[config.mk]
export PLATFORM = asap7
export DESIGN_NAME = odometria_robo
export DESIGN_NICKNAME = d
export VERILOG_FILES = /design/src/rtl/odometria_robo.sv
export SDC_FILE = /design/constraint.sdc
export NUM_CORES = 1
export LEC_CHECK = 0
export BUFFER_PORTS_ARGS = -buffer_cell BUFx4_ASAP7_75t_R
export CAP_MARGIN = 25
export CORE_ASPECT_RATIO = 0.8
export CORE_MARGIN = 1
export CORE_UTILIZATION = 35
export CORNER = TC
export DETAILED_ROUTE_END_ITERATION = 8
export SYNTH_ARGS = -nofsm -noshare
export SYNTH_HDL_FRONTEND = slang
export SYNTH_SLANG_ARGS = --single-unit
export TNS_END_PERCENT = 1
[constraint.sdc]
# times in ps, capacitances in fF
create_clock -name clock -period 650 [get_ports clock]
set_input_delay 130 -clock clock [delete_from_list [all_inputs] [get_ports clock]]
set_output_delay 130 -clock clock [all_outputs]
set_load 5 [all_outputs]
[src/rtl/odometria_robo.sv]
// Grid odometry for the robot: integrates move/rotate/remove pulses into position,
// saturating activity counters, stuck detection and an optional position history.
// Optional history ring buffer is built only when ODOMETRIA_HIST_EN is defined.
module odometria_robo #(
  parameter int unsigned MAP_W     = 16,
  parameter int unsigned MAP_H     = 16,
  parameter int unsigned X0        = 0,
  parameter int unsigned Y0        = 0,
  parameter int unsigned STUCK_LIM = 4,
  parameter int unsigned CNT_W     = 16,
  localparam int unsigned XW       = $clog2(MAP_W),
  localparam int unsigned YW       = $clog2(MAP_H)
) (
  input  logic             clock,
  input  logic             reset,
  input  logic             avancar,
  input  logic             girar,
  input  logic             remover,
  input  logic [2:0]       orientacao,
  output logic [XW-1:0]    pos_x,
  output logic [YW-1:0]    pos_y,
  output logic [CNT_W-1:0] passos,
  output logic [CNT_W-1:0] giros,
  output logic [CNT_W-1:0] removidos,
  output logic             erro_mov,
  output logic             preso,
  output logic             no_inicio,
  input  logic [2:0]       hist_idx,
  output logic [XW-1:0]    hist_x,
  output logic [YW-1:0]    hist_y,
  output logic             hist_valid
);

  localparam int unsigned SW = $clog2(STUCK_LIM + 1);
  localparam logic [XW-1:0] X_MAX   = XW'(MAP_W - 1);
  localparam logic [YW-1:0] Y_MAX   = YW'(MAP_H - 1);
  localparam logic [XW-1:0] X_START = XW'(X0);
  localparam logic [YW-1:0] Y_START = YW'(Y0);
  localparam logic [SW-1:0] S_LIM   = SW'(STUCK_LIM);

  typedef enum logic [1:0] {
    PARADO,
    ANDANDO,
    GIRANDO,
    PRESO
  } estado_t;

  estado_t          state_q, state_d;
  logic [XW-1:0]    pos_x_q, pos_x_d;
  logic [YW-1:0]    pos_y_q, pos_y_d;
  logic [CNT_W-1:0] passos_q, passos_d;
  logic [CNT_W-1:0] giros_q, giros_d;
  logic [CNT_W-1:0] rem_q, rem_d;
  logic [SW-1:0]    stuck_q, stuck_d;
  logic             erro_q, erro_d;

  logic blocked;
  logic move_ok;
  logic rot_ok;

  // A move is legal only alone, with a valid heading and a target inside the map.
  always_comb begin
    blocked = 1'b0;
    case (orientacao[1:0])
      2'd0:    blocked = (pos_y_q == Y_MAX);
      2'd1:    blocked = (pos_x_q == X_MAX);
      2'd2:    blocked = (pos_y_q == '0);
      default: blocked = (pos_x_q == '0);
    endcase
    move_ok = avancar & ~girar & ~orientacao[2] & ~blocked;
    rot_ok  = girar & ~avancar;
  end

  always_comb begin
    pos_x_d  = pos_x_q;
    pos_y_d  = pos_y_q;
    passos_d = passos_q;
    giros_d  = giros_q;
    rem_d    = rem_q;
    stuck_d  = stuck_q;
    erro_d   = avancar & ~move_ok;

    if (move_ok) begin
      case (orientacao[1:0])
        2'd0:    pos_y_d = pos_y_q + YW'(1);
        2'd1:    pos_x_d = pos_x_q + XW'(1);
        2'd2:    pos_y_d = pos_y_q - YW'(1);
        default: pos_x_d = pos_x_q - XW'(1);
      endcase
      stuck_d = '0;
      if (passos_q != '1) passos_d = passos_q + CNT_W'(1);
    end else if (rot_ok) begin
      if (giros_q != '1) giros_d = giros_q + CNT_W'(1);
      if (stuck_q != S_LIM) stuck_d = stuck_q + SW'(1);
    end

    if (remover && rem_q != '1) rem_d = rem_q + CNT_W'(1);
  end

  // With STUCK_LIM==1 a single rotation from a moving/idle state already means stuck.
  always_comb begin
    state_d = state_q;
    case (state_q)
      PARADO, ANDANDO: begin
        if (move_ok)     state_d = ANDANDO;
        else if (rot_ok) state_d = (stuck_d == S_LIM) ? PRESO : GIRANDO;
      end
      GIRANDO: begin
        if (move_ok)                          state_d = ANDANDO;
        else if (rot_ok && stuck_d == S_LIM)  state_d = PRESO;
      end
      PRESO: begin
        if (move_ok) state_d = ANDANDO;
      end
      default: state_d = PARADO;
    endcase
  end

  always_ff @(posedge clock) begin
    if (!reset) begin
      state_q  <= PARADO;
      pos_x_q  <= X_START;
      pos_y_q  <= Y_START;
      passos_q <= '0;
      giros_q  <= '0;
      rem_q    <= '0;
      stuck_q  <= '0;
      erro_q   <= 1'b0;
    end else begin
      state_q  <= state_d;
      pos_x_q  <= pos_x_d;
      pos_y_q  <= pos_y_d;
      passos_q <= passos_d;
      giros_q  <= giros_d;
      rem_q    <= rem_d;
      stuck_q  <= stuck_d;
      erro_q   <= erro_d;
    end
  end

  assign pos_x     = pos_x_q;
  assign pos_y     = pos_y_q;
  assign passos    = passos_q;
  assign giros     = giros_q;
  assign removidos = rem_q;
  assign erro_mov  = erro_q;
  assign preso     = (state_q == PRESO);
  assign no_inicio = (pos_x_q == X_START) && (pos_y_q == Y_START);

`ifdef ODOMETRIA_HIST_EN
  localparam int unsigned HIST_D = 8;

  logic [XW-1:0] hbuf_x_q [HIST_D];
  logic [YW-1:0] hbuf_y_q [HIST_D];
  logic [2:0]    wr_ptr_q;
  logic [3:0]    fill_q;
  logic [2:0]    rd_ptr;

  always_ff @(posedge clock) begin
    if (!reset) begin
      for (int unsigned i = 0; i < HIST_D; i++) begin
        hbuf_x_q[i[2:0]] <= '0;
        hbuf_y_q[i[2:0]] <= '0;
      end
      wr_ptr_q <= '0;
      fill_q   <= '0;
    end else if (move_ok) begin
      hbuf_x_q[wr_ptr_q] <= pos_x_q;
      hbuf_y_q[wr_ptr_q] <= pos_y_q;
      wr_ptr_q <= wr_ptr_q + 3'd1;
      if (fill_q != 4'd8) fill_q <= fill_q + 4'd1;
    end
  end

  // Index 0 is the slot just behind the write pointer (most recent push).
  assign rd_ptr     = wr_ptr_q - 3'd1 - hist_idx;
  assign hist_x     = hbuf_x_q[rd_ptr];
  assign hist_y     = hbuf_y_q[rd_ptr];
  assign hist_valid = ({1'b0, hist_idx} < fill_q);
`else
  logic unused_hist_idx;
  assign unused_hist_idx = ^hist_idx;
  assign hist_x     = '0;
  assign hist_y     = '0;
  assign hist_valid = 1'b0;
`endif

endmodule
[asap7_excerpts/config.mk]
# From asap7/config.mk (excerpt)
# A value set with ?= is a default, which the design's own settings replace.
export DONT_USE_CELLS          = *x1p*_ASAP7* *xp*_ASAP7*
export DONT_USE_CELLS          += SDF* ICG*
export PLACE_DENSITY ?= 0.60
export MIN_ROUTING_LAYER       ?= M2
export MIN_CLK_ROUTING_LAYER   ?= M4
export MAX_ROUTING_LAYER       ?= M7
[asap7_excerpts/tech.lef]
# From asap7/lef/asap7_tech_1x_201209.lef (excerpt)
LAYER M2
  TYPE ROUTING ;
  DIRECTION HORIZONTAL ;
  WIDTH 0.018 ;
  PITCH 0.045 0.036 ;
END M2
LAYER M3
  TYPE ROUTING ;
  DIRECTION VERTICAL ;
  PITCH 0.036 ;
  WIDTH 0.018 ;
END M3
LAYER M4
  TYPE ROUTING ;
  DIRECTION HORIZONTAL ;
  PITCH 0.048 ;
  WIDTH 0.024 ;
END M4
LAYER M5
  TYPE ROUTING ;
  DIRECTION VERTICAL ;
  PITCH 0.048 ;
  WIDTH 0.024 ;
END M5
LAYER M6
  TYPE ROUTING ;
  DIRECTION HORIZONTAL ;
  PITCH 0.064 ;
  WIDTH 0.032 ;
END M6
LAYER M7
  TYPE ROUTING ;
  DIRECTION VERTICAL ;
  PITCH 0.064 ;
  WIDTH 0.032 ;
  TYPE ROUTING ;
  DIRECTION VERTICAL ;
END M7
# From asap7/lef/asap7sc7p5t_28_R_1x_220121a.lef (excerpt)
SITE asap7sc7p5t
  CLASS CORE ;
  SIZE 0.054 BY 0.270 ;
END asap7sc7p5t
[asap7_excerpts/setRC.tcl]
# From asap7/setRC.tcl (excerpt)
# Resistance in kohm and capacitance in fF, per um of wire. Final timing uses extracted values instead.
set_layer_rc -layer M2 -resistance 4.62311E-02 -capacitance 1.84542E-01
set_layer_rc -layer M3 -resistance 3.63251E-02 -capacitance 1.53955E-01
set_layer_rc -layer M4 -resistance 2.03083E-02 -capacitance 1.89434E-01
set_layer_rc -layer M5 -resistance 1.93005E-02 -capacitance 1.71593E-01
set_layer_rc -layer M6 -resistance 1.18619E-02 -capacitance 1.76146E-01
set_layer_rc -layer M7 -resistance 1.25311E-02 -capacitance 1.47030E-01
set_wire_rc -signal -resistance 3.23151E-02 -capacitance 1.73323E-01
set_wire_rc -clock -resistance 5.13971E-02 -capacitance 1.44549E-01
[asap7_excerpts/cells.lib]
/* Excerpt of the cell library that the flow read, with its values unchanged. It holds, for a
   selection of cell families, the type with the most instances after synthesis of the first run.
   Some cells of the worst setup path after synthesis of the first run are included. Delay tables
   are given for some arcs of that path, cut to the rows and columns near its slews and loads. Of an
   arc's conditions, only those that set its delay on the path are kept. Further tables are
   examples, with their first few index points only. All files have the units and conditions of the
   first. Other cells, attributes and tables are omitted. */
/* asap7/lib/NLDM/asap7sc7p5t_AO_RVT_TT_nldm_211120.lib.gz */
library (asap7sc7p5t_AO_RVT_TT_nldm_211120) {
  delay_model : table_lookup;
  capacitive_load_unit (1,ff);
  leakage_power_unit : "1pW";
  time_unit : "1ps";
  voltage_unit : "1V";
  nom_temperature : 25;
  nom_voltage : 0.7;
  operating_conditions (PVT_0P7V_25C) {
    process : 1;
    temperature : 25;
    voltage : 0.7;
  }
  lu_table_template (delay_template_7x7_x1) {
    variable_1 : input_net_transition;
    variable_2 : total_output_net_capacitance;
  }
  cell (AOI221x1_ASAP7_75t_R) {
    area : 0.20412;
    pin (Y) {
      direction : output;
      function : "(!A1 * !B1 * !C) + (!A1 * !B2 * !C) + (!A2 * !B1 * !C) + (!A2 * !B2 * !C)";
      timing () {
        related_pin : "B1";
        timing_sense : negative_unate;
        timing_type : combinational;
        when : "(A1 * !A2 * B2 * !C)";
        cell_fall (delay_template_7x7_x1) {
          index_1 ("20, 40, 80");
          index_2 ("0.72, 1.44, 2.88");
          values ( \
            "17.6958, 22.0018, 30.4407", \
            "23.0594, 28.3183, 37.066", \
            "30.3744, 37.4575, 48.7752" \
          );
        }
      }
    }
    pin (A1) {
      direction : input;
      capacitance : 0.882277;
      rise_capacitance : 0.86557;
      fall_capacitance : 0.882277;
    }
    pin (A2) {
      direction : input;
      capacitance : 0.835462;
      rise_capacitance : 0.826787;
      fall_capacitance : 0.835462;
    }
    pin (B1) {
      direction : input;
      capacitance : 0.88196;
      rise_capacitance : 0.869518;
      fall_capacitance : 0.88196;
    }
    pin (B2) {
      direction : input;
      capacitance : 0.841105;
      rise_capacitance : 0.8349;
      fall_capacitance : 0.841105;
    }
    pin (C) {
      direction : input;
      capacitance : 0.869254;
      rise_capacitance : 0.869254;
      fall_capacitance : 0.868518;
    }
  }
}
/* asap7/lib/NLDM/asap7sc7p5t_INVBUF_RVT_TT_nldm_220122.lib.gz */
library (asap7sc7p5t_INVBUF_RVT_TT_nldm_211120) {
  lu_table_template (delay_template_7x7_x1) {
    variable_1 : input_net_transition;
    variable_2 : total_output_net_capacitance;
  }
  cell (BUFx2_ASAP7_75t_R) {
    area : 0.0729;
    pin (Y) {
      direction : output;
      function : "A";
      timing () {
        related_pin : "A";
        timing_sense : positive_unate;
        timing_type : combinational;
        cell_fall (delay_template_7x7_x1) {
          index_1 ("10, 20, 40");
          index_2 ("5.76, 11.52");
          values ( \
            "28.4881, 38.1668", \
            "32.0155, 41.7962", \
            "38.7057, 48.4234" \
          );
        }
      }
    }
    pin (A) {
      direction : input;
      capacitance : 0.534279;
      rise_capacitance : 0.534279;
      fall_capacitance : 0.53423;
    }
  }
  cell (INVx1_ASAP7_75t_R) {
    area : 0.04374;
    leakage_power () {
      value : 51.1588;
    }
    pin (Y) {
      direction : output;
      function : "!A";
    }
    pin (A) {
      direction : input;
      capacitance : 0.619928;
      rise_capacitance : 0.619928;
      fall_capacitance : 0.619647;
    }
  }
}
/* asap7/lib/NLDM/asap7sc7p5t_OA_RVT_TT_nldm_211120.lib.gz */
library (asap7sc7p5t_OA_RVT_TT_nldm_211120) {
  lu_table_template (delay_template_7x7_x1) {
    variable_1 : input_net_transition;
    variable_2 : total_output_net_capacitance;
  }
  cell (OA211x2_ASAP7_75t_R) {
    area : 0.11664;
    pin (Y) {
      direction : output;
      function : "(A1 * B * C) + (A2 * B * C)";
      timing () {
        related_pin : "A2";
        timing_sense : positive_unate;
        timing_type : combinational;
        cell_rise (delay_template_7x7_x1) {
          index_1 ("10, 20, 40");
          index_2 ("1.44, 2.88");
          values ( \
            "26.9436, 31.0814", \
            "29.9906, 34.1595", \
            "35.6082, 39.7212" \
          );
        }
      }
    }
    pin (A1) {
      direction : input;
      capacitance : 0.488092;
      rise_capacitance : 0.483123;
      fall_capacitance : 0.488092;
    }
    pin (A2) {
      direction : input;
      capacitance : 0.516908;
      rise_capacitance : 0.516651;
      fall_capacitance : 0.516908;
    }
    pin (B) {
      direction : input;
      capacitance : 0.393812;
      rise_capacitance : 0.393812;
      fall_capacitance : 0.387549;
    }
    pin (C) {
      direction : input;
      capacitance : 0.404454;
      rise_capacitance : 0.404454;
      fall_capacitance : 0.395856;
    }
  }
  cell (OAI21x1_ASAP7_75t_R) {
    area : 0.11664;
    pin (Y) {
      direction : output;
      function : "(!A1 * !A2) + (!B)";
      timing () {
        related_pin : "B";
        timing_sense : negative_unate;
        timing_type : combinational;
        when : "(!A1 * A2)";
        cell_rise (delay_template_7x7_x1) {
          index_1 ("10, 20, 40, 80");
          index_2 ("0.72, 1.44");
          values ( \
            "7.60253, 9.22537", \
            "10.0604, 12.2765", \
            "13.3827, 16.5399", \
            "17.9001, 22.2885" \
          );
        }
      }
    }
    pin (A1) {
      direction : input;
      capacitance : 1.1124;
      rise_capacitance : 1.1124;
      fall_capacitance : 1.09705;
    }
    pin (A2) {
      direction : input;
      capacitance : 0.952497;
      rise_capacitance : 0.952497;
      fall_capacitance : 0.952422;
    }
    pin (B) {
      direction : input;
      capacitance : 1.25069;
      rise_capacitance : 1.24855;
      fall_capacitance : 1.25069;
    }
  }
}
/* asap7/lib/NLDM/asap7sc7p5t_SEQ_RVT_TT_nldm_220123.lib */
library (asap7sc7p5t_SEQ_RVT_TT_nldm_220123) {
  power_lut_template (passive_power_template_7x1) {
    variable_1 : input_transition_time;
  }
  cell (DFFHQNx1_ASAP7_75t_R) {
    area : 0.2916;
    leakage_power () {
      value : 229.737;
    }
    pin (QN) {
      direction : output;
      function : "IQN";
    }
    pin (CLK) {
      direction : input;
      capacitance : 0.474736;
      rise_capacitance : 0.474467;
      fall_capacitance : 0.474736;
      internal_power () {
        when : "(!D * !QN)";
        fall_power (passive_power_template_7x1) {
          index_1 ("5, 10, 20");
          values ( \
            "0.573837, 0.570405, 0.564506" \
          );
        }
      }
    }
    pin (D) {
      direction : input;
      capacitance : 0.558822;
      rise_capacitance : 0.558822;
      fall_capacitance : 0.555706;
    }
    ff (IQN,IQNN) {
      clocked_on : "CLK";
      next_state : "!D";
    }
  }
}
/* asap7/lib/NLDM/asap7sc7p5t_SIMPLE_RVT_TT_nldm_211120.lib.gz */
library (asap7sc7p5t_SIMPLE_RVT_TT_nldm_211120) {
  lu_table_template (delay_template_7x7_x1) {
    variable_1 : input_net_transition;
    variable_2 : total_output_net_capacitance;
  }
  cell (AND2x2_ASAP7_75t_R) {
    area : 0.08748;
    leakage_power () {
      value : 149.786;
    }
    pin (Y) {
      direction : output;
      function : "(A * B)";
    }
    pin (A) {
      direction : input;
      capacitance : 0.483326;
      rise_capacitance : 0.483326;
      fall_capacitance : 0.470103;
    }
    pin (B) {
      direction : input;
      capacitance : 0.526322;
      rise_capacitance : 0.526025;
      fall_capacitance : 0.526322;
    }
  }
  cell (NAND2x1_ASAP7_75t_R) {
    area : 0.08748;
    pin (Y) {
      direction : output;
      function : "(!A) + (!B)";
      timing () {
        related_pin : "B";
        timing_sense : negative_unate;
        timing_type : combinational;
        cell_rise (delay_template_7x7_x1) {
          index_1 ("20, 40, 80");
          index_2 ("1.44, 2.88, 5.76");
          values ( \
            "16.7799, 22.6515, 34.1504", \
            "22.5123, 29.8862, 41.8162", \
            "30.6965, 40.686, 55.8825" \
          );
        }
      }
    }
    pin (A) {
      direction : input;
      capacitance : 0.990183;
      rise_capacitance : 0.990183;
      fall_capacitance : 0.953971;
    }
    pin (B) {
      direction : input;
      capacitance : 0.990331;
      rise_capacitance : 0.988843;
      fall_capacitance : 0.990331;
    }
  }
  cell (OR3x1_ASAP7_75t_R) {
    area : 0.08748;
    pin (Y) {
      direction : output;
      function : "(A) + (B) + (C)";
      timing () {
        related_pin : "B";
        timing_sense : positive_unate;
        timing_type : combinational;
        cell_rise (delay_template_7x7_x1) {
          index_1 ("20, 40, 80, 160");
          index_2 ("1.44, 2.88");
          values ( \
            "21.6863, 27.5411", \
            "25.8686, 31.7771", \
            "31.4438, 37.3344", \
            "38.7073, 44.6286" \
          );
        }
      }
    }
    pin (A) {
      direction : input;
      capacitance : 0.591509;
      rise_capacitance : 0.591509;
      fall_capacitance : 0.589412;
    }
    pin (B) {
      direction : input;
      capacitance : 0.553062;
      rise_capacitance : 0.541743;
      fall_capacitance : 0.553062;
    }
    pin (C) {
      direction : input;
      capacitance : 0.553348;
      rise_capacitance : 0.540973;
      fall_capacitance : 0.553348;
    }
  }
  cell (OR5x1_ASAP7_75t_R) {
    area : 0.11664;
    pin (Y) {
      direction : output;
      function : "(A) + (B) + (C) + (D) + (E)";
      timing () {
        related_pin : "E";
        timing_sense : positive_unate;
        timing_type : combinational;
        cell_fall (delay_template_7x7_x1) {
          index_1 ("5, 10");
          index_2 ("0.72, 1.44");
          values ( \
            "45.4282, 49.9858", \
            "46.5301, 51.051" \
          );
        }
      }
    }
    pin (A) {
      direction : input;
      capacitance : 0.516661;
      rise_capacitance : 0.516661;
      fall_capacitance : 0.515297;
    }
    pin (B) {
      direction : input;
      capacitance : 0.469667;
      rise_capacitance : 0.458156;
      fall_capacitance : 0.469667;
    }
    pin (C) {
      direction : input;
      capacitance : 0.468006;
      rise_capacitance : 0.456165;
      fall_capacitance : 0.468006;
    }
    pin (D) {
      direction : input;
      capacitance : 0.468636;
      rise_capacitance : 0.457041;
      fall_capacitance : 0.468636;
    }
    pin (E) {
      direction : input;
      capacitance : 0.505944;
      rise_capacitance : 0.493509;
      fall_capacitance : 0.505944;
    }
  }
  cell (XNOR2x2_ASAP7_75t_R) {
    area : 0.16038;
    leakage_power () {
      value : 236.537;
    }
    pin (Y) {
      direction : output;
      function : "(A * B) + (!A * !B)";
    }
    pin (A) {
      direction : input;
      capacitance : 0.972655;
      rise_capacitance : 0.968393;
      fall_capacitance : 0.972655;
    }
    pin (B) {
      direction : input;
      capacitance : 0.940348;
      rise_capacitance : 0.940348;
      fall_capacitance : 0.83577;
    }
  }
}
# Cells and area after synthesis of the first run, for the excerpt's cell types
# cell_type count area_um2
set synth_cell_usage {}
lappend synth_cell_usage {INVx1 72 3.149}
lappend synth_cell_usage {DFFHQNx1 62 18.079}
lappend synth_cell_usage {AND2x2 32 2.799}
lappend synth_cell_usage {XNOR2x2 24 3.849}
lappend synth_cell_usage {OR3x1 23 2.012}
lappend synth_cell_usage {NAND2x1 17 1.487}
lappend synth_cell_usage {BUFx2 16 1.166}
lappend synth_cell_usage {OAI21x1 12 1.400}
lappend synth_cell_usage {OA211x2 9 1.050}
lappend synth_cell_usage {OR5x1 7 0.816}
lappend synth_cell_usage {AOI221x1 1 0.204}
lappend synth_cell_usage {{types not in the excerpt (18)} 103 10.308}
lappend synth_cell_usage {{all cells} 378 46.321}

# Worst setup path after synthesis of the first run, arc by arc
# OpenSTA, ideal clock, no wires.
dict set report synth_path_start {
  path_type {in2reg}
  input_arrival_ps 130.0
}
# cell_type arc edges input_transition_ps load_fF arc_delay_ps
set synth_arcs {}
lappend synth_arcs {OR5x1 E->Y fall->fall 0.0 1.25 47.7}
lappend synth_arcs {OAI21x1 B->Y fall->rise 20.4 1.44 12.4}
lappend synth_arcs {AOI221x1 B1->Y rise->fall 22.6 1.39 22.5}
lappend synth_arcs {BUFx2 A->Y fall->fall 33.3 5.84 36.6}
lappend synth_arcs {NAND2x1 B->Y fall->rise 24.3 5.36 34.2}
lappend synth_arcs {OR3x1 B->Y rise->rise 57.5 1.48 28.5}
lappend synth_arcs {OA211x2 A2->Y rise->rise 17.0 0.56 26.5}
dict set report synth_path_end {
  arrival_ps 338.3
  t_required_ps 629.8
  path_slack_ps 291.4
}

==> summary.md, run 1 <==
| Metric | Value |
|---|---|
| Buf+Inv Stages, Crit Path | 1 |
| Final WL | 850 um |
| Synthesized cell area | roughly 46 um^2 |
| Status | finished, final reports clean |
| # port buffers | 66 |
| Core Area | between 100 and 150 um^2 |
| Worst hold path type | reg -> reg |
| Reg area | about 18 um^2 |
| Worst-Margin Slew | approximately 120 ps |
| Tcrit/Tclk final | 0.569 |
| CP max-delay cell | DFFHQNx1 |
| Final Instance Area | ~56 um^2 |
| CTS clk-pin slew, worst paths | 22 ps |
| Placed inst area | roughly 54 um^2 |
| Ys Warns | 1 |
| Initial Utilization | 0.362 |
| Gp weighted congestion | 0.512 |
| Die Y-Extent | approximately 12 um |
| Pre-antenna DRT Iters | 3 |
| Startpoint Class | flop |
| Cell breakdown of the critical path | AND4x1 > AND3x1 > BUFx4 |
| Full die area | roughly 180 um^2 |
| Max_cap viols | 0 |
| Area taken by multi-input logic gates | between 20 and 25 um^2 |
| Setup TNS | 0 ps |
| Final setup fails | 0 |
| Area grow syn2layout | 21.1% |
| Most frequent cells in the layout | 75 x BUFx4, 72 x INVx1, 62 x DFFHQNx1, 32 x AND2x2, 29 x AND3x1 |
| Num ports | 79 |
| Bufs on Longest Clock Path | 2 |
| Number of hold buffers added after CTS | 0 |
| Sequential cell area fraction in the yosys report | 0.390 |
| Post-cts resize count | 0 |
| Clock network latency to the later pin of the worst-skew pair | between 60 and 70 ps |
| RSZ-0062 raised after global routing | false |
| Vias per cell | just over 6 |
| Vias in the first global route | ~3.2k |
| Clk Tree Root Cell | BUFx4 |
| Critical path arrival | roughly 240 ps |
| Die X | about 15 um |
| Routed WL per cell | roughly 1.6 um |
| Syn Inst Count | approximately 380 |
| Family with the most delay on the worst path | flip-flops |
| Critical path type | reg -> out |
| Yosys reg bits | between 60 and 70 |
| Worst Skew | 3.87 ps |
| Leading cell type in the layout, fill and taps excluded | BUFx4 |
| Max transition margin | 0.617 |
| Fillers | between 600 and 700 |
| DR DRC count | 0 |
| Ant. Diodes | 0 |
| Routed M2 length | around 370 um |
| Wire length on M4 | around 70 um |
| CP endpoint kind | primary output |
| DR WL M3 | approximately 370 um |
| Nets@finish | 460 |
| Max VDD drop | 1.15 mV |
| H-tree depth | 3 |
| Max incr delay on CP | between 70 and 80 ps |
| Site Rows | 37 |
| Final Hold Viols | 0 |
| Netlist cell types | 29 |
| Fin cells | 526 |
| Grt total ovfl | 0 |
| Initial drt markers | 76 |
| Vias | about 3.3k |
| Placed insts | around 500 |
| CTS tree | done |
| DP HPWL | about 620 um |
| Global-route wire length before repair | 1430 um |
| Min cycle time layout | around 370 ps |
| Clock buffer count from CTS | 9 |
| Antenna-violating nets left | 0 |
| Leak | 59.1 nW |
| Synthesized area per cell | 0.123 um^2 |
| Pwr Density | between 3000 and 4000 nW/um^2 |
| Max Fclk | 2700 MHz |
| Post-CTS Setup Bufs | 0 |
| Critical path fanouts, max | 7 |
| Global Route Usage Sum | 0.0604 |
| Worst path required time | between 500 and 600 ps |
| Fraction of layout cells with a size suffix above 1 | 0.361 |
| Largest net degree at the start of global routing | 62 |
| Clock Sink Count | between 60 and 70 |
| Max Slew Vio Count | 0 |
==> routing by layer <==
layer	part of all wire	vias to the layer above	GRT usage
M6	0	0	0
M2	0.44	1716	0.133
M4	0.080	49	0.0379
M3	0.43	146	0.107
M7	0	-	0
M1	-	1355	-
M5	0.046	0	0.0199
==> registers in the layout (all words and copies together) (netlist names) <==
| name | count |
|---|---|
| erro_mov | 1 |
| stuck_q | 3 |
| pos_y | 4 |
| pos_x | 4 |
| state_q | 2 |
| giros | 16 |
| passos | 16 |
| removidos | 16 |
==> logic make-up (layout without fill, tap and decap cells) <==
logic type,Yosys count,in the layout,synth area share
buffers and inverters,88,154,0.0932
other,1,9,0.000944
AO/OA/AOI/OAI,42,42,0.0998
XOR/XNOR,28,28,0.0979
adder cells (fa/ha/maj),2,2,0.00881
flip-flops,62,62,0.390
AND/OR/NAND/NOR,155,155,0.309
==> power by group <==
group	total, W	leakage, nW	switching (W)	internal [W]
Clock	0.0000838	2.01	0.0000415	0.0000423
Combinational	0.0000206	43.5	0.0000124	0.00000811
Sequential	0.000116	13.6	0.00000177	0.000114
==> layout make-up <==
cell class / count / area share
Clock inverter: 2 / 0.00260
Tap cell: 74 / 0.0385
Tie cell: 9 / 0.00702
Clock buffer: 14 / 0.0276
Timing Repair Buffer: 66 / 0.120
Multi-Input combinational cell: 227 / 0.426
Sequential cell: 62 / 0.322
Inverter: 72 / 0.0561
==> per-stage QoR <==
step	hold slack, ps	setup WS (ps)	power (W)	utilization
3_3_place_gp	56.3	213	0.000141	0.425
6_report	59.0	280	0.000221	0.439
4_1_cts	59.3	278	0.000223	0.439
2_1_floorplan	54.9	291	0.000137	-
3_5_place_dp	57.5	212	0.000141	0.425
5_1_grt	59.6	269	0.000228	0.439
==> synth_stat cells <==
master / instances / area [um^2]
OR3x2: 1 / 0.102
AOI221x1: 1 / 0.204
AND3x1: 29 / 2.54
DFFHQNx1: 62 / 18.1
OR5x1: 7 / 0.816
OR3x1: 23 / 2.01
OR4x2: 2 / 0.233
OR4x1: 14 / 1.43
AO21x1: 13 / 1.14
AND4x1: 9 / 0.919
AND5x1: 2 / 0.233
XOR2x2: 1 / 0.160
XNOR2x1: 3 / 0.525
XNOR2x2: 24 / 3.85
BUFx2: 16 / 1.17
NAND2x1: 17 / 1.49
AOI21x1: 3 / 0.350
OAI21x1: 12 / 1.40
OA21x2: 3 / 0.306
AND2x2: 32 / 2.80
AND2x4: 1 / 0.146
INVx1: 72 / 3.15
AOI211x1: 1 / 0.175
AND3x2: 2 / 0.204
NOR2x1: 10 / 0.875
OR2x2: 6 / 0.525
FAx1: 2 / 0.408
OA211x2: 9 / 1.05
TIELOx1: 1 / 0.0437
==> path summary, 6_finish.rpt <==
kind	startpoint	endpoint	slack, ps	cells past startpoint
worst max-delay path	pos_y[2]	no_inicio	280	3
worst min-delay path	passos[15]	passos[15]	59	1
worst max register to register	pos_y[2]	passos[14]	298	6
worst min register to register	passos[15]	passos[15]	59	1
(Power assumes the default switching activity.)
==> run 2, diff against run 1 <==
==> constraint.sdc (replaced) <==
# times in ps, capacitances in fF
create_clock -name clock -period 349 [get_ports clock]
set_input_delay 69.8 -clock clock [delete_from_list [all_inputs] [get_ports clock]]
set_output_delay 69.8 -clock clock [all_outputs]
set_load 5 [all_outputs]
==> run 2 against run 1 <==
Net effect:
- non-clock buffer count increased by 5
- critical path depth up 3
- worst hold slack worse by 30 ps
- design area up 1.1%
- sequential cell count unchanged
- clock-buffer cell count is 1 lower
- die area unchanged
- via count fell by 1.1%
- sequential power up 86%
- final cell count increased by 0.76%
- critical path type is now reg -> reg
- largest power group unchanged
==> summary.md, run 2 (synthesized netlist as in run 1, its figures left out) <==
| Metric | Value |
|---|---|
| Status | finished, final reports clean |
| Max Fclk | roughly 3200 MHz |
| Max transition margin | 0.610 (-0.00690) |
| Largest net degree at the start of global routing | 62 (unchanged) |
| Sw frac | 0.242 (-0.0105) |
| Worst Hold Endpoint | erro_mov |
| Die X | 14.9 um (unchanged) |
| Pwr Density | 7530 nW/um^2 (+91%) |
| Tcrit/Tclk final | 0.899 |
| Hold WS | 29.4 ps (-29.6 ps) |
| Placed inst area | 54.8 um^2 (+0.80%) |
| Fillers | 655 (-3.5%) |
| Worst Skew | 4.14 ps (+0.268 ps) |
| Final WL | 851 um (+0.12%) |
| Bufs on Longest Clock Path | 2 (unchanged) |
| Routed WL per cell | 1.61 um (-0.64%) |
| Reg2Reg Depth | 6 (unchanged) |
| CP endpoint kind | flop |
| Final setup fails | 0 (unchanged) |
| Worst-Margin Slew | 125 ps (+2.21 ps) |
| Max_cap viols | 0 (unchanged) |
| Fraction of layout cells with a size suffix above 1 | 0.366 (+0.00561) |
| Cell breakdown of the critical path | OR5x1 > OR3x1 > OR3x2 > OR4x2 > XNOR2x1 > AND2x4 |
| Initial drt markers | 85 (+12%) |
| Nets@finish | 465 (+1.1%) |
| Clock buffer count from CTS | 9 (unchanged) |
| P_int | 0.000323 W (+96%) |
| Antenna-violating nets left | 0 (unchanged) |
| Clock Sink Count | 62 (unchanged) |
| Vias in the first global route | 3107 (-2.3%) |
| Area grow syn2layout | 22.4% |
| Leak | 60.4 nW (+2.1%) |
| Critical path fanouts, max | 6 (-1) |
| Vias | 3229 (-1.1%) |
| CTS tree | done |
| Clock network latency to the later pin of the worst-skew pair | 62 ps (about the same) |
| Core Area | 128 um^2 (unchanged) |
| H-tree depth | 3 (unchanged) |
| R2R setup slack | 35 ps (-262 ps) |
| Gp weighted congestion | 0.508 (-0.74%) |
| Total net switching power | 0.000103 W (+85%) |
| Setup TNS | 0 ps (unchanged) |
| Final Instance Area | 56.7 um^2 (+1.1%) |
| Critical path arrival | 364 ps (+124 ps) |
| DR DRC count | 0 (unchanged) |
| Clk Tree Root Cell | BUFx4 |
| Leading cell type in the layout, fill and taps excluded | BUFx4 |
| Startpoint Class | flop |
| Worst hold path type | in -> reg |
| Global Route Usage Sum | 0.0595 (-0.000952) |
| Ant. Diodes | 0 (unchanged) |
| Post-CTS Setup Bufs | 0 (unchanged) |
| Hold Path Depth | 2 (+1) |
| Grt total ovfl | 0 (unchanged) |
| Number of hold buffers added after CTS | 0 (unchanged) |
| Total power | 0.000427 W (+93%) |
| Critical path type | reg -> reg |
| Max Slew Vio Count | 0 (unchanged) |
| Comb pwr share | 0.092 (about the same) |
| CTS clk-pin slew, worst paths | 22 ps (about the same) |
| Vias per cell | 6.09 (-1.9%) |
| Max incr delay on CP | 66 ps (-10 ps) |
| CP max-delay cell | DFFHQNx1 |
| Placed insts | 515 (+0.98%) |
| Initial Utilization | 0.362 (unchanged) |
| Worst R2R Start | removidos[3] |
| Reg-to-Reg End | removidos[10] |
| DP HPWL | 633 um (+1.3%) |
| Worst path required time | 399 ps (-121 ps) |
| Min cycle time layout | roughly 310 ps |
| Global-route wire length before repair | 1410 um (-1.7%) |
| Sequential cell fraction of total power | 0.506 (-0.021) |
| RSZ-0062 raised after global routing | false |
| Most frequent cells in the layout | 75 x BUFx4, 72 x INVx1, 62 x DFFHQNx1, 32 x AND2x2, 29 x AND3x1 |
| # port buffers | 66 (unchanged) |
| Final Hold Viols | 0 (unchanged) |
| Die Y-Extent | 12.3 um (unchanged) |
| Max VDD drop | 2.74 mV (+140%) |
| Hold Crit Start | avancar |
| Pre-antenna DRT Iters | 2 (-1) |
| Full die area | 183 um^2 (unchanged) |
| Fin cells | 530 (+0.76%) |
| Clk pwr share | 0.401 (+0.021) |
| Num ports | 79 (unchanged) |
| Site Rows | 37 (unchanged) |
| Post-cts resize count | 0 (unchanged) |
## run 2: layer usage
layer  wire length, um  share of wire  vias up  GRT usage
M1                   -              -     1367          -
M2                 368           0.43     1658      0.131
M3                 372           0.44      154      0.106
M4                  74          0.087       50     0.0373
M5                  36          0.042        0     0.0197
M6                   0              0        0          0
M7                   0              0        -          0
## run 2: final cells by class
cell class / instances / area, um^2 / share of cell area
multi-input cells: 227 / 23.9 / 0.421
clock inverters: 2 / 0.146 / 0.00257
tie cells: 9 / 0.394 / 0.00694
inverters: 72 / 3.15 / 0.0556
clock buffers: 13 / 1.71 / 0.0301
repair buffers: 71 / 7.17 / 0.127
well taps: 74 / 2.16 / 0.0381
flip-flops and latches: 62 / 18.1 / 0.319
## run 2: worst max-delay path, delay by kind of cell (launching register included)
family | cells | cell delay, ps
AND/OR/NAND/NOR | 5 | 219
flip-flops | 1 | 66
XOR/XNOR | 1 | 15
## run 2: power groups by stage
stage	registers [W]	clock network, W	logic [W]
5_1_grt	0.000216	0.000183	0.0000413
3_5_place_dp	0.000225	0	0.0000396
4_1_cts	0.000216	0.000175	0.0000397
3_3_place_gp	0.000225	0	0.0000394
2_1_floorplan	0.000225	0	0.0000312
6_report	0.000216	0.000171	0.0000393
## run 2: how the worst max path moves through the flow
stage                        startpoint       endpoint  depth (start not counted)
after detailed placement  orientacao[0]      passos[5]                          8
after floorplan                giros[2]      giros[14]                          6
after global routing           giros[0]       giros[8]                          6
after CTS                      giros[0]      giros[14]                          6
final                      removidos[3]  removidos[10]                          6
after global placement    orientacao[0]      passos[5]                          8
## run 2: stage by stage
stage,utilization,setup slack [ps]
3_3_place_gp,0.429,24.7
2_1_floorplan,-,46.5
4_1_cts,0.443,34.7
6_report,0.443,35.3
3_5_place_dp,0.429,22.7
5_1_grt,0.443,23.4
==> run 3, diff against run 2 <==
--- a/config.mk
+++ b/config.mk
@@ -5,7 +5,7 @@
 export SDC_FILE = /design/constraint.sdc
 export NUM_CORES = 1
 export LEC_CHECK = 0
-export BUFFER_PORTS_ARGS = -buffer_cell BUFx4_ASAP7_75t_R
+export BUFFER_PORTS_ARGS = -buffer_cell BUFx2_ASAP7_75t_R
 export CAP_MARGIN = 25
 export CORE_ASPECT_RATIO = 0.8
 export CORE_MARGIN = 1
==> run 3 against run 2 <==
Net effect:
- via count is 1.9% higher
- largest power group unchanged
- largest cell class unchanged
- worst hold slack got worse by 5.6 ps
- clock-buffer cell count shrank 1
- first-iteration DRC count stayed put
- critical path type unchanged
- fmax about the same
- highest routed layer unchanged
- critical path depth did not move
- design area is 3.9% lower
- wire length increased by 0.59%
- die area unchanged
- clock skew decreased by 0.54 ps
==> summary.md, run 3 (synthesized netlist as in run 1, its figures left out) <==
| Metric | Value |
|---|---|
| Status | finished, final reports clean |
| Placed insts | 516 (+0.19%) |
| Num ports | 79 (unchanged) |
| Max incr delay on CP | 66 ps (about the same) |
| P_int | 0.000294 W (-8.9%) |
| Min cycle time layout | 314 ps (+0.304 ps) |
| H-tree depth | 3 (unchanged) |
| CTS clk-pin slew, worst paths | 20 ps (-2 ps) |
| Worst hold path type | in -> reg |
| Clock Sink Count | 62 (unchanged) |
| Max transition margin | 0.574 (-0.0363) |
| # port buffers | 66 (unchanged) |
| Initial drt markers | 85 (unchanged) |
| Worst path required time | 399 ps (about the same) |
| Antenna-violating nets left | 0 (unchanged) |
| Reg area | 18.1 um^2 (unchanged) |
| Die Y-Extent | 12.3 um (unchanged) |
| Cell breakdown of the critical path | OR4x1 > OR3x1 > OR4x1 > OR3x1 > NAND2x1 > AND3x2 |
| Ant. Diodes | 0 (unchanged) |
| CP endpoint kind | flop |
| Family with the most delay on the worst path | simple AND/OR/NAND/NOR gates |
| Setup TNS | 0 ps (unchanged) |
| Bufs on Longest Clock Path | 2 (unchanged) |
| Critical path arrival | 364 ps (about the same) |
| Fraction of layout cells with a size suffix above 1 | 0.365 (-0.00139) |
| Core Util, Final | 0.426 (-0.0171) |
| Vias per cell | 6.22 (+2.1%) |
| Hold Path Depth | 2 (unchanged) |
| Fillers | 672 (+2.6%) |
| Post-cts resize count | 0 (unchanged) |
| Sequential cell fraction of total power | 0.551 (+0.045) |
| Clock network latency to the later pin of the worst-skew pair | 61 ps (about the same) |
| Clock buffer count from CTS | 9 (unchanged) |
| Clk pwr share | 0.354 (-0.047) |
| Area grow syn2layout | 17.7% |
| Reg2Reg Depth | 6 (unchanged) |
| Leak | 54.1 nW (-10%) |
| Fin cells | 529 (-0.19%) |
| Critical path fanouts, max | 5 (-1) |
| Comb pwr share | 0.095 (+0.003) |
| Core Area | 128 um^2 (unchanged) |
| Worst Skew | 3.59 ps (-0.545 ps) |
| Total power | 0.000393 W (-7.9%) |
| RSZ-0062 raised after global routing | false |
| Area taken by multi-input logic gates | 23.9 um^2 (unchanged) |
| CTS tree | done |
| Gp weighted congestion | 0.513 (+0.94%) |
| Most frequent cells in the layout | 72 x INVx1, 67 x BUFx2, 62 x DFFHQNx1, 32 x AND2x2, 29 x AND3x1 |
| DR WL M3 | 375 um (+0.81%) |
| Vias in the first global route | 3181 (+2.4%) |
| Number of hold buffers added after CTS | 0 (unchanged) |
| CP max-delay cell | DFFHQNx1 |
| Max VDD drop | 2.28 mV (-17%) |
| Final setup fails | 0 (unchanged) |
| Initial Utilization | 0.362 (unchanged) |
| Startpoint Class | flop |
| Leading cell type in the layout, fill and taps excluded | INVx1 |
| DP HPWL | 652 um (+3.1%) |
| Routed M2 length | 364 um (-1.1%) |
| Post-CTS Setup Bufs | 0 (unchanged) |
| Max Slew Vio Count | 0 (unchanged) |
| Max Fclk | 3180 MHz (about the same) |
| Critical path type | reg -> reg |
| Routed WL per cell | 1.62 um (+0.78%) |
| Pre-antenna DRT Iters | 4 (+2) |
| Largest net degree at the start of global routing | 37 (-40%) |
| Sw frac | 0.251 (+0.00843) |
| Grt total ovfl | 0 (unchanged) |
| Clk Tree Root Cell | BUFx4 |
| Full die area | 183 um^2 (unchanged) |
| Worst-Margin Slew | 136 ps (+11.6 ps) |
| Wire length on M4 | 76 um (+2.7%) |
| Total stage count of the critical path | 6 (unchanged) |
| Site Rows | 37 (unchanged) |
| Global Route Usage Sum | 0.0602 (+0.000743) |
| Total net switching power | 0.0000985 W (-4.7%) |
| DR DRC count | 0 (unchanged) |
| Final Hold Viols | 0 (unchanged) |
| Buf+Inv Stages, Crit Path | 0 (unchanged) |
| Pwr Density | 7210 nW/um^2 (-4.2%) |
| Die X | 14.9 um (unchanged) |
| Final WL | 856 um (+0.59%) |
| Tcrit/Tclk final | 0.900 (about the same) |
| Max_cap viols | 0 (unchanged) |
| Nets@finish | 466 (+0.22%) |
| Vias | 3291 (+1.9%) |
| Global-route wire length before repair | 1440 um (+2.3%) |
run 3: area by class of cell:
class	count	area share
multi-input cells	227	0.438
flip-flops and latches	62	0.332
repair buffers	72	0.100
inverters	72	0.0578
well taps	74	0.0396
clock buffers	12	0.0241
tie cells	9	0.00722
clock inverters	1	0.00134
run 3: worst paths after layout:
check / startpoint / end / slack (ps)
setup / recovery: giros[2] / giros[14] / 35
hold / removal: avancar / erro_mov / 24
setup reg to reg: giros[2] / giros[14] / 35
hold reg to reg: passos[15] / passos[15] / 56
run 3: power groups by stage:
stage | clock network (W) | logic, W | registers [W]
after CTS | 0.000144 | 0.0000378 | 0.000216
after detailed placement | 0 | 0.0000377 | 0.000225
after global routing | 0.000151 | 0.0000395 | 0.000216
after floorplan | 0 | 0.0000312 | 0.000225
after global placement | 0 | 0.0000375 | 0.000225
final | 0.000139 | 0.0000374 | 0.000216
run 3: metrics by stage:
step	instance area, um^2	hold slack, ps	worst slack (ps)
5_1_grt	54.5	19.6	26.4
6_report	54.5	23.8	35.0
2_1_floorplan	46.7	54.9	46.5
4_1_cts	54.5	21.5	35.3
3_5_place_dp	53.1	56.9	16.1
3_3_place_gp	53.1	56.4	17.7
run 3: layer usage:
| layer | part of all wire | global-route usage | vias to the layer above |
|---|---|---|---|
| M1 | - | - | 1362 |
| M2 | 0.43 | 0.132 | 1721 |
| M3 | 0.44 | 0.109 | 157 |
| M4 | 0.089 | 0.0369 | 51 |
| M5 | 0.046 | 0.0192 | 0 |
| M6 | 0 | 0 | 0 |
| M7 | 0 | 0 | - |
